--- config.mk ---
export PLATFORM = ihp-sg13g2
export DESIGN_NAME = disparity_hole_fill
export DESIGN_NICKNAME = d
export VERILOG_FILES = /design/src/rtl/stereo_pkg.sv /design/src/rtl/disp_nearest_valid.sv /design/src/rtl/disparity_hole_fill.sv
export SDC_FILE = /design/constraint.sdc
export NUM_CORES = 1
export LEC_CHECK = 0
export BUFFER_PORTS_ARGS = -buffer_cell sg13g2_buf_4
export CORE_UTILIZATION = 45
export DETAILED_ROUTE_END_ITERATION = 12
export PLACE_DENSITY = 0.68
export SYNTH_ARGS = -nofsm -noshare
export SYNTH_HDL_FRONTEND = slang
export SYNTH_SLANG_ARGS = --single-unit
--- constraint.sdc ---
create_clock -name i_clk -period 3.1 [get_ports i_clk]
set_clock_uncertainty 0.05 [all_clocks]
set_input_delay 0.155 -clock i_clk [delete_from_list [all_inputs] [get_ports i_clk]]
set_output_delay 0.155 -clock i_clk [all_outputs]
set_load 0.05 [all_outputs]
--- src/rtl/stereo_pkg.sv ---
// Shared types and constants for the stereo disparity pipeline.
// Used by disparity_hole_fill (build option: DHF_BG_FILL_EN) and disp_nearest_valid.
package stereo_pkg;

  function automatic int disp_bits(input int range_d);
    return (range_d <= 2) ? 1 : $clog2(range_d);
  endfunction

  localparam int DISP_RANGE = 64;
  localparam int DISP_BITS  = disp_bits(DISP_RANGE);

  localparam logic [DISP_BITS-1:0] DISP_INVALID = {DISP_BITS{1'b0}};

  typedef struct packed {
    logic                 dval;
    logic [DISP_BITS-1:0] data;
    logic                 eol;
  } slot_t;

endpackage

--- src/rtl/disp_nearest_valid.sv ---
// Combinational eol-bounded priority scan: nearest valid nonzero disparity
// ahead of the tail, never looking past the end of the tail's row.
module disp_nearest_valid
  import stereo_pkg::*;
#(
  parameter int L = 8
) (
  input  slot_t [L-1:0]         slots,
  input  logic                  tail_eol,
  output logic                  found,
  output logic [DISP_BITS-1:0]  value
);

  // Slot L-1 is nearest the tail; an eol pixel is still usable but blocks everything behind it.
  always_comb begin
    logic blocked;
    logic hit;
    found   = 1'b0;
    value   = DISP_INVALID;
    blocked = tail_eol;
    hit     = 1'b0;
    for (int k = L - 1; k >= 0; k--) begin
      hit     = !found && !blocked && slots[k].dval && (slots[k].data != DISP_INVALID);
      value   = hit ? slots[k].data : value;
      found   = found | hit;
      blocked = blocked | (slots[k].dval & slots[k].eol);
    end
  end

endmodule

--- src/rtl/disparity_hole_fill.sv ---
// Fills disparity holes (code 0) from nearest same-row neighbours at fixed L+1 latency.
// Build option DHF_BG_FILL_EN: defined = min(left, right) fill; undefined = left-first fill.
module disparity_hole_fill
  import stereo_pkg::*;
#(
  parameter  int D    = DISP_RANGE,
  parameter  int M    = 450,
  parameter  int L    = 8,
  localparam int DBIT = disp_bits(D)
) (
  input  logic            i_clk,
  input  logic            i_rst,
  input  logic            i_en,
  input  logic            i_dval,
  input  logic [DBIT-1:0] i_data,
  output logic            o_dval,
  output logic [DBIT-1:0] o_data,
  output logic            o_filled
);

  localparam int              CBIT     = (M <= 2) ? 1 : $clog2(M);
  localparam logic [CBIT-1:0] COL_LAST = CBIT'(M - 1);

  slot_t [L:0]     win;
  slot_t           head;
  slot_t           tail;
  logic [CBIT-1:0] col;
  logic [DBIT-1:0] lv;
  logic            lv_ok;
  logic            rv_found;
  logic [DBIT-1:0] rv;
  logic [DBIT-1:0] fill_data;
  logic            fill_flag;

  // Head slot; data is zeroed on idle beats so empty slots read as holes.
  always_comb begin
    head.dval = i_dval;
    head.data = i_dval ? i_data : DISP_INVALID;
    head.eol  = i_dval && (col == COL_LAST);
  end

  assign tail = win[L];

  disp_nearest_valid #(.L(L)) u_scan (
    .slots    (win[L-1:0]),
    .tail_eol (tail.eol),
    .found    (rv_found),
    .value    (rv)
  );

  // Fill mux for the pixel leaving the tail this cycle.
  always_comb begin
    fill_data = tail.data;
    fill_flag = 1'b0;
    if (i_en && tail.dval && (tail.data == DISP_INVALID)) begin
`ifdef DHF_BG_FILL_EN
      if (lv_ok && rv_found) begin
        fill_data = (lv < rv) ? lv : rv;
        fill_flag = 1'b1;
      end else if (lv_ok) begin
        fill_data = lv;
        fill_flag = 1'b1;
      end else if (rv_found) begin
        fill_data = rv;
        fill_flag = 1'b1;
      end else begin
        fill_data = DISP_INVALID;
        fill_flag = 1'b0;
      end
`else
      if (lv_ok) begin
        fill_data = lv;
        fill_flag = 1'b1;
      end else if (rv_found) begin
        fill_data = rv;
        fill_flag = 1'b1;
      end else begin
        fill_data = DISP_INVALID;
        fill_flag = 1'b0;
      end
`endif
    end else begin
      fill_data = tail.data;
      fill_flag = 1'b0;
    end
  end

  // Window shift, column count and left-candidate tracking; eol emission clears lv before any update.
  always_ff @(posedge i_clk) begin
    if (i_rst) begin
      win   <= '0;
      col   <= '0;
      lv    <= DISP_INVALID;
      lv_ok <= 1'b0;
    end else begin
      win <= {win[L-1:0], head};
      if (i_dval) begin
        col <= (col == COL_LAST) ? '0 : col + 1'b1;
      end
      if (tail.dval && tail.eol) begin
        lv_ok <= 1'b0;
      end else if (tail.dval && (tail.data != DISP_INVALID)) begin
        lv    <= tail.data;
        lv_ok <= 1'b1;
      end
    end
  end

  // Registered output stage.
  always_ff @(posedge i_clk) begin
    if (i_rst) begin
      o_dval   <= 1'b0;
      o_data   <= DISP_INVALID;
      o_filled <= 1'b0;
    end else begin
      o_dval   <= tail.dval;
      o_data   <= fill_data;
      o_filled <= fill_flag;
    end
  end

endmodule

==> results of run 1 <==
[final cells by class]
cell class                 instances  share of cell area
inverter                           8             0.00478
multi-input combinational        275               0.301
sequential                        96               0.517
tie                               96              0.0766
timing repair buffer              44              0.0576
clock buffer                      17              0.0431
[metrics by stage]
step / hold WS [ns] / worst slack, ns / util
finish: 0.220 / 1.37 / 0.544
global route: 0.231 / 1.24 / 0.544
CTS: 0.227 / 1.41 / 0.544
detailed placement: 0.214 / 1.42 / 0.512
global placement: 0.212 / 1.43 / 0.512
floorplan: 0.192 / 1.70 / -
[flip-flops by register name (all words and copies together), names as in the netlist]
name      flops
o_filled      1
lv            6
lv_ok         1
tail          8
o_data        6
o_dval        1
col           9
win          64
[worst max-delay path: stages (launching register included)]
cell	delay (ns)
dfrbpq_1	0.23
a221oi_1	0.45
and2_1	0.26
a22oi_1	0.14
and4_1	0.16
a221oi_1	0.21
a21oi_1	0.10
[cells in the final DEF, fill, tap and decap left out, drive strengths merged, types with 4 or more instances in the layout]
cell	count
nand2	28
nand3	16
nor4	13
buf	52
mux2	6
inv	8
xnor2	7
and4	10
a21oi	18
nand2b	10
dfrbpq	96
and3	4
nor2	26
nand4	4
dlygate4sd3	9
and2	22
a22oi	13
tiehi	96
o21ai	6
a221oi	17
nor2b	68
[power breakdown]
part           internal (mW)  total, mW  switching [mW]
combinational         0.0258     0.0627          0.0369
clock                  0.389      0.670           0.281
sequential              1.69       1.70         0.00694
total                   2.10       2.43           0.325
[worst max-delay path by stage]
stage	startpoint	to	slack, ns	cells after the start
6_report	win[56]	o_data[0]	1.37	6
4_1_cts	win[56]	o_data[0]	1.41	6
5_1_grt	win[56]	o_data[0]	1.24	6
3_3_place_gp	win[56]	o_data[0]	1.43	6
2_1_floorplan	win[63]	o_data[2]	1.70	9
3_5_place_dp	win[56]	o_data[0]	1.42	6
[cell families after synthesis]
| family | Yosys count | share of synthesized area |
|---|---|---|
| AOI/OAI and AO/OA | 55 | 0.0808 |
| xor gates and xnor gates | 9 | 0.0171 |
| buffers and inverters | 24 | 0.0263 |
| DFF | 96 | 0.615 |
| muxes | 6 | 0.0142 |
| other | 1 | 0.000948 |
| and+or+nand+nor | 205 | 0.246 |
[per-layer routing]
metal / wire length, µm / vias up / GRT usage
Metal2: 6890 / 1322 / 0.172
Metal1: - / 1642 / -
Metal4: 530 / 0 / 0.00388
Metal3: 5090 / 85 / 0.0972
Metal5: 0 / - / 0
[cell usage after synthesis, drive strengths merged (7+ instances only)]
library cell,count
a21oi,18
a221oi,17
a22oi,13
and2,22
and4,10
buf,16
dfrbpq,96
inv,8
nand2,28
nand2b,10
nand3,16
nor2,26
nor2b,68
nor4,13
xnor2,7
==> flow_summary.toml, run 1 <==
[status]
outcome = "finished, violations left"
violations = "fanout limit"

[finish]
antenna_cells = 0
multi_input_area_um2 = 2740
fin_nets = 548
fill_cells = 917
seqCellArea_um2 = 4700
stdcell_area_um2 = 9100
area_growth_pct = 18.9
layout-drive-gt1-share = 0.0672
final-instance-count-excl-fill = 536

[critical_path]
start_kind = "register"
timing.rr.start = "win[56]"
worst_r2r_path_depth = 6
cp.required_ns = 3.26
worstPathArrival_ns = 1.89
rrSetupSlack_ns = 1.37
critPathKind = "reg -> reg"
path_max_fanout = 6
rr_endpoint = "o_data[0]"
endpoint_kind = "register"

[synth]
synth-seq-cells = 96
synth_area_leaders = "dfrbpq_1 61%, nor2b_1 8.1%, a221oi_1 3.2%"
synth.distinct_cells = 29
ys.flop_type = "dfrbpq_1"
synth_top_area_share = 0.615
synthesis.area_um2 = 7650
synth_warnings = 1
netlist_instances = 396
syn_area_per_cell_um2 = 19.3
yosys.area.top_type = "dfrbpq_1"
ys_seq_area_frac = 0.615

[clocking]
cts_tree = "built"
clockRootBuffer = "buf_4"
cts_buffers = 17
cts.path.max_buffers = 2
clkTransAtPathRegs_ns = 0.04
clk_latency_ns = 0.33
cts_setup_buffers = 0
cts-resized-gates = 0
h-tree-depth = 4
holdBufCountCts = 9
clock_sinks = 96

[floorplan]
rows = 34
die_h_um = 165
initial_core_util = 0.458
dieArea_um2 = 27400
nWellTaps = 0
coreArea_um2 = 16700
die_w_um = 165
io_pins = 18

[placed_design]
hpwl_mm = 9.88
io_buffers = 17
place_area_um2 = 8560
gp_congestion = 0.478
dp_cells = 510

[detailed_routing]
postRouteAntennaNets = 0
firstDrtPassIters = 4
avgRoutedWirePerCell_um = 23.4
post_drt_via_cell_ratio = 5.69
drt_iter0_drc = 168
drc_errors = 0
routed_wl_mm = 12.5
dr_total_vias = 3049

[min_path]
hold_depth = 1
hp-start = "win[0]"
hold_path_class = "reg -> reg"
hold_end = "win[8]"

[sta]
slew_viol_final = 0
drv_fanout = 1
rsz0062_at_grt = "no"
fmaxAchievable_mhz = 579
tns_ns = 0
period_share = 0.558
slew_headroom = 0.805
hold_violations = 0
min_period_ns = 1.73
setup_violations = 0
worst_pin_slew_ns = 0.489

[global_routing]
grt_pass1_wl_mm = 20.0
grt_remaining_overflow = 0
grt_max_degree = 17
grt_usage = 0.0662
antenna_found_initial = 0
first_global_vias = 3130

[power_and_ir_drop]
irDropWorstVdd_uv = 4050
cellPowerDensity_nw_per_um2 = 267
leakage_nw = 518
design_power_total_mw = 2.43

[job]
drv_cap = 0
Power figures use the tool's default switching activity.
==> inputs of run 2 (changes only) <==
--- a/config.mk
+++ b/config.mk
@@ -5,6 +5,7 @@
 export SDC_FILE = /design/constraint.sdc
 export NUM_CORES = 1
 export LEC_CHECK = 0
+export ABC_AREA = 1
 export BUFFER_PORTS_ARGS = -buffer_cell sg13g2_buf_4
 export CORE_UTILIZATION = 45
 export DETAILED_ROUTE_END_ITERATION = 12
==> constraint.sdc (replaced) <==
create_clock -name i_clk -period 1.8 [get_ports i_clk]
set_clock_uncertainty 0.05 [all_clocks]
set_input_delay 0.09 -clock i_clk [delete_from_list [all_inputs] [get_ports i_clk]]
set_output_delay 0.09 -clock i_clk [all_outputs]
set_load 0.05 [all_outputs]
==> flow_summary.toml, run 2 <==
[status]
outcome = "finished, violations left"
violations = "fanout limit"

[placed_design]
io_buffers = 17
gp_congestion = 0.481
place_area_um2 = 8680
hpwl_mm = 9.36

[critical_path]
worstPathArrival_ns = 1.83
timing.critical_path.from = "tail[0]"
cp.required_ns = 1.97
rr_endpoint = "o_data[5]"
rrSetupSlack_ns = 0.14
timing.rr.start = "tail[0]"
crit_end = "o_data[5]"
endpoint_kind = "register"
start_kind = "register"
path_max_fanout = 8
worst_r2r_path_depth = 13
critPathKind = "reg -> reg"

[floorplan]
nWellTaps = 0
dieArea_um2 = 27600
die_h_um = 166
die_w_um = 166
io_pins = 18
rows = 34
initial_core_util = 0.461
coreArea_um2 = 16800

[global_routing]
grt_max_degree = 17
grt_pass1_wl_mm = 19.4
antenna_found_initial = 0
grt_usage = 0.0614
grt_remaining_overflow = 0
first_global_vias = 3219

[synth]
synth_warnings = 1
ys_seq_area_frac = 0.607
synth_top_cells_by_count = "96 x dfrbpq_1, 75 x nor2_1, 53 x nand2_1"
netlist_instances = 464
synth_top_area_share = 0.607
yosys.area.top_type = "dfrbpq_1"
syn_area_per_cell_um2 = 16.7
ys.flop_type = "dfrbpq_1"
synth.distinct_cells = 26
synthesis.area_um2 = 7740
yosysMostFrequentCell = "dfrbpq_1"
synth_area_leaders = "dfrbpq_1 61%, nor2_1 7.0%, nor2b_1 6.1%"
synth-seq-cells = 96

[detailed_routing]
post_drt_via_cell_ratio = 5.13
firstDrtPassIters = 4
drt_iter0_drc = 193
avgRoutedWirePerCell_um = 19.3
postRouteAntennaNets = 0
routed_wl_mm = 11.8
drc_errors = 0
dr_total_vias = 3142

[sta]
drv_fanout = 1
slew_headroom = 0.891
worst_pin_slew_ns = 0.274
period_share = 0.922
min_period_ns = 1.66
slew_viol_final = 0
hold_violations = 0
setup_violations = 0
fmaxAchievable_mhz = 603

[clocking]
clockRootBuffer = "buf_4"
h-tree-depth = 4
cts.path.max_buffers = 2
clock_sinks = 96
cts_buffers = 17
clkTransAtPathRegs_ns = 0.04
cts-resized-gates = 0
cts_tree = "built"
clk_latency_ns = 0.34

[finish]
largest-register = "win"
mostFrequentLayoutCells = "96 x dfrbpq_1, 96 x tiehi, 75 x nor2_1, 53 x nand2_1"
antenna_cells = 0
layout-drive-gt1-share = 0.0997
stdcell_area_um2 = 9310
largest_reg_flops = 64
area_growth_pct = 20.3
fin_nets = 624

[job]
drv_cap = 0

[min_path]
hold_path_class = "in -> reg"

[power_and_ir_drop]
leakage_nw = 511
irDropWorstVdd_uv = 3510
cellPowerDensity_nw_per_um2 = 451
design_power_total_mw = 4.20
[run 2: cell types whose count changed after synthesis, sizes merged, moves of 16 or more]
cell / previous run / this run
nand2: 28 / 61
nor2: 26 / 81
nor3: 2 / 18
a221oi: 17 / 0
and2: 22 / 0
inv: 8 / 53
[run 2: cell type report]
class	count	area (µm²)
clock buffer	17	392
multi-input combinational	300	2610
sequential	96	4700
inverter	53	290
fill	922	7470
tie	96	697
timing repair buffer	50	621
[run 2: worst min-delay path by stage]
stage	start	cells after the start	slack [ns]	end
6_report	i_en	4	0.06	o_filled
5_1_grt	i_en	4	0.07	o_filled
4_1_cts	i_en	4	0.04	o_filled
3_5_place_dp	i_data[4]	2	0.20	win[5]
3_3_place_gp	i_data[3]	2	0.19	win[4]
2_1_floorplan	i_data[0]	1	0.13	win[1]
[run 2: logic make-up after synthesis]
family          synth area share
flops                      0.607
compound gates            0.0476
buf+inv                   0.0546
xor+xnor                 0.00187
other cells             0.000937
simple gates               0.288
[run 2: metal layers]
layer	up-vias	routed length (µm)	GRT usage
Metal3	66	4820	0.0906
Metal1	1750	-	-
Metal4	0	367	0.00131
Metal5	-	0	0
Metal2	1326	6640	0.163
[run 2: timing repair]
action | CTS | global route
hold buffers | 14 | 0
setup buffers | 0 | 1
setup endpoints to repair | 0 | 6
endpoints found under the hold margin | 14 | 0
[run 2: power breakdown]
group	internal [mW]	total (mW)	switching, mW
Sequential	2.91	2.91	0.00809
Clock	0.671	1.17	0.500
Combinational	0.0436	0.109	0.0657
Total	3.62	4.20	0.574
[run 2: worst max-delay path, cell delays in order (launching register included)]
cell      delay, ns
dfrbpq_1       0.21
inv_2          0.06
nand2_1        0.07
nor2b_2        0.07
nand2_1        0.06
nand2_2        0.10
nor2_2         0.16
nand3_1        0.13
buf_4          0.11
nor3_2         0.18
nand3_1        0.13
nand2_1        0.08
nand2_2        0.05
a21oi_2        0.05
[run 2: per-stage QoR]
stage,hold slack (ns),utilization,cells,setup TNS [ns],setup slack [ns]
after floorplan,0.130,-,559,0,0.430
after global placement,0.194,0.517,580,0,0.199
after detailed placement,0.195,0.517,580,0,0.137
after CTS,0.0369,0.554,611,0,0.120
after global routing,0.0705,0.555,612,-0.0253,-0.0253
final,0.0564,0.555,612,0,0.140
==> inputs of run 3 (changes only) <==
--- a/config.mk
+++ b/config.mk
@@ -5,7 +5,6 @@
 export SDC_FILE = /design/constraint.sdc
 export NUM_CORES = 1
 export LEC_CHECK = 0
-export ABC_AREA = 1
 export BUFFER_PORTS_ARGS = -buffer_cell sg13g2_buf_4
 export CORE_UTILIZATION = 45
 export DETAILED_ROUTE_END_ITERATION = 12
==> flow_summary.toml, run 3 (synthesized netlist as in run 1, its figures left out) <==
[clocking]
h-tree-depth = 4
clk_latency_ns = 0.33
cts_setup_buffers = 0
cts-resized-gates = 0
cts_tree = "built"
cts_buffers = 17
clockRootBuffer = "buf_4"
clock_sinks = 96
holdBufCountCts = 9
clkTransAtPathRegs_ns = 0.04
cts.path.max_buffers = 2

[sta]
drv_fanout = 1
hold_violations = 0
rsz0062_at_grt = "no"
setup_violations = 0
worst_pin_slew_ns = 0.401
tns_ns = 0
holdWs_ns = 0.217
fmaxAchievable_mhz = 610
slew_headroom = 0.840
min_period_ns = 1.64
slew_viol_final = 0
period_share = 0.911

[status]
violations = "fanout limit"
outcome = "finished, violations left"

[detailed_routing]
avgRoutedWirePerCell_um = 23.3
post_drt_via_cell_ratio = 5.67
drt_iter0_drc = 162
routed_wl_mm = 12.6
drc_errors = 0
postRouteAntennaNets = 0
dr_total_vias = 3057
firstDrtPassIters = 5

[power_and_ir_drop]
irDropWorstVdd_uv = 2850
leakage_nw = 516
design_power_total_mw = 4.20
cellPowerDensity_nw_per_um2 = 461

[floorplan]
coreArea_um2 = 16700
initial_core_util = 0.458
die_h_um = 165
die_w_um = 165
dieArea_um2 = 27400
nWellTaps = 0
rows = 34
io_pins = 18

[critical_path]
critPathKind = "reg -> reg"
timing.rr.start = "win[61]"
start_kind = "register"
endpoint_kind = "register"
worstPathArrival_ns = 1.80
rrSetupSlack_ns = 0.16
rr_endpoint = "o_data[1]"
cp.required_ns = 1.96
path_max_fanout = 7
worst_r2r_path_depth = 6

[global_routing]
grt_usage = 0.0672
antenna_found_initial = 0
first_global_vias = 3172
grt_pass1_wl_mm = 20.2
grt_max_degree = 17
grt_remaining_overflow = 0

[min_path]
hold_end = "win[8]"
hp-start = "win[0]"
hold_path_class = "reg -> reg"
hold_depth = 1

[placed_design]
gp_congestion = 0.469
dp_cells = 513
place_area_um2 = 8580
io_buffers = 17
hpwl_mm = 9.97

[finish]
stdcell_area_um2 = 9120
layout-drive-gt1-share = 0.0668
fill_cells = 911
antenna_cells = 0
mostFrequentLayoutCells = "96 x dfrbpq_1, 96 x tiehi, 68 x nor2b_1, 27 x nand2_1, 26 x nor2_1"
fin_nets = 551
final-instance-count-excl-fill = 539
largest-register = "win"
largest_reg_flops = 64
area_growth_pct = 19.2

[job]
drv_cap = 0
-- run 3: changes by cell type in the layout (fill, tap and decap cells not counted), moves of 14 or more --
cell      previous run  this run
a221oi_1             0        17
and2_1               0        22
inv_1               52         8
nand2_1             53        27
nor2_1              75        26
nor2b_1             52        68
nor3_1              16         2
-- run 3: cell type report --
class | instances | area (µm²) | area share
sequential | 96 | 4700 | 0.516
multi-input combinational | 275 | 2740 | 0.301
tie | 96 | 697 | 0.0764
timing repair buffer | 47 | 546 | 0.0599
clock buffer | 17 | 392 | 0.0430
inverter | 8 | 43.5 | 0.00477
-- run 3: worst max path at each step --
stage           endpoint     from  cells past startpoint  slack (ns)
6_report       o_data[1]  win[61]                      6        0.16
5_1_grt        o_data[4]  win[61]                      7     0.00006
4_1_cts        o_data[1]  win[61]                      6        0.18
3_5_place_dp   o_data[1]  win[61]                      6        0.19
3_3_place_gp   o_data[1]  win[61]                      6        0.18
2_1_floorplan  o_data[2]  win[63]                      9        0.40
-- run 3: stage by stage --
step	setup WS, ns	utilization
global placement	0.176	0.513
global route	0.0000613	0.546
CTS	0.178	0.546
floorplan	0.398	-
detailed placement	0.187	0.513
finish	0.160	0.546
-- run 3: layer usage --
layer	global-route usage	up-vias	routed length (µm)
Metal2	0.168	1326	6640
Metal5	0	-	0
Metal3	0.106	83	5470
Metal4	0.00185	0	482
Metal1	-	1648	-
-- run 3: power by group --
| part | internal [mW] | switching [mW] |
|---|---|---|
| combinational | 0.0447 | 0.0632 |
| clock | 0.670 | 0.504 |
| sequential | 2.91 | 0.0116 |
| total | 3.62 | 0.579 |
-- run 3: critical path, cell delays in order (launching register included) --
cell      delay (ns)
dfrbpq_1        0.20
nor4_1          0.27
a21oi_1         0.21
nor2_1          0.25
and4_1          0.29
a221oi_1        0.15
a21oi_1         0.10
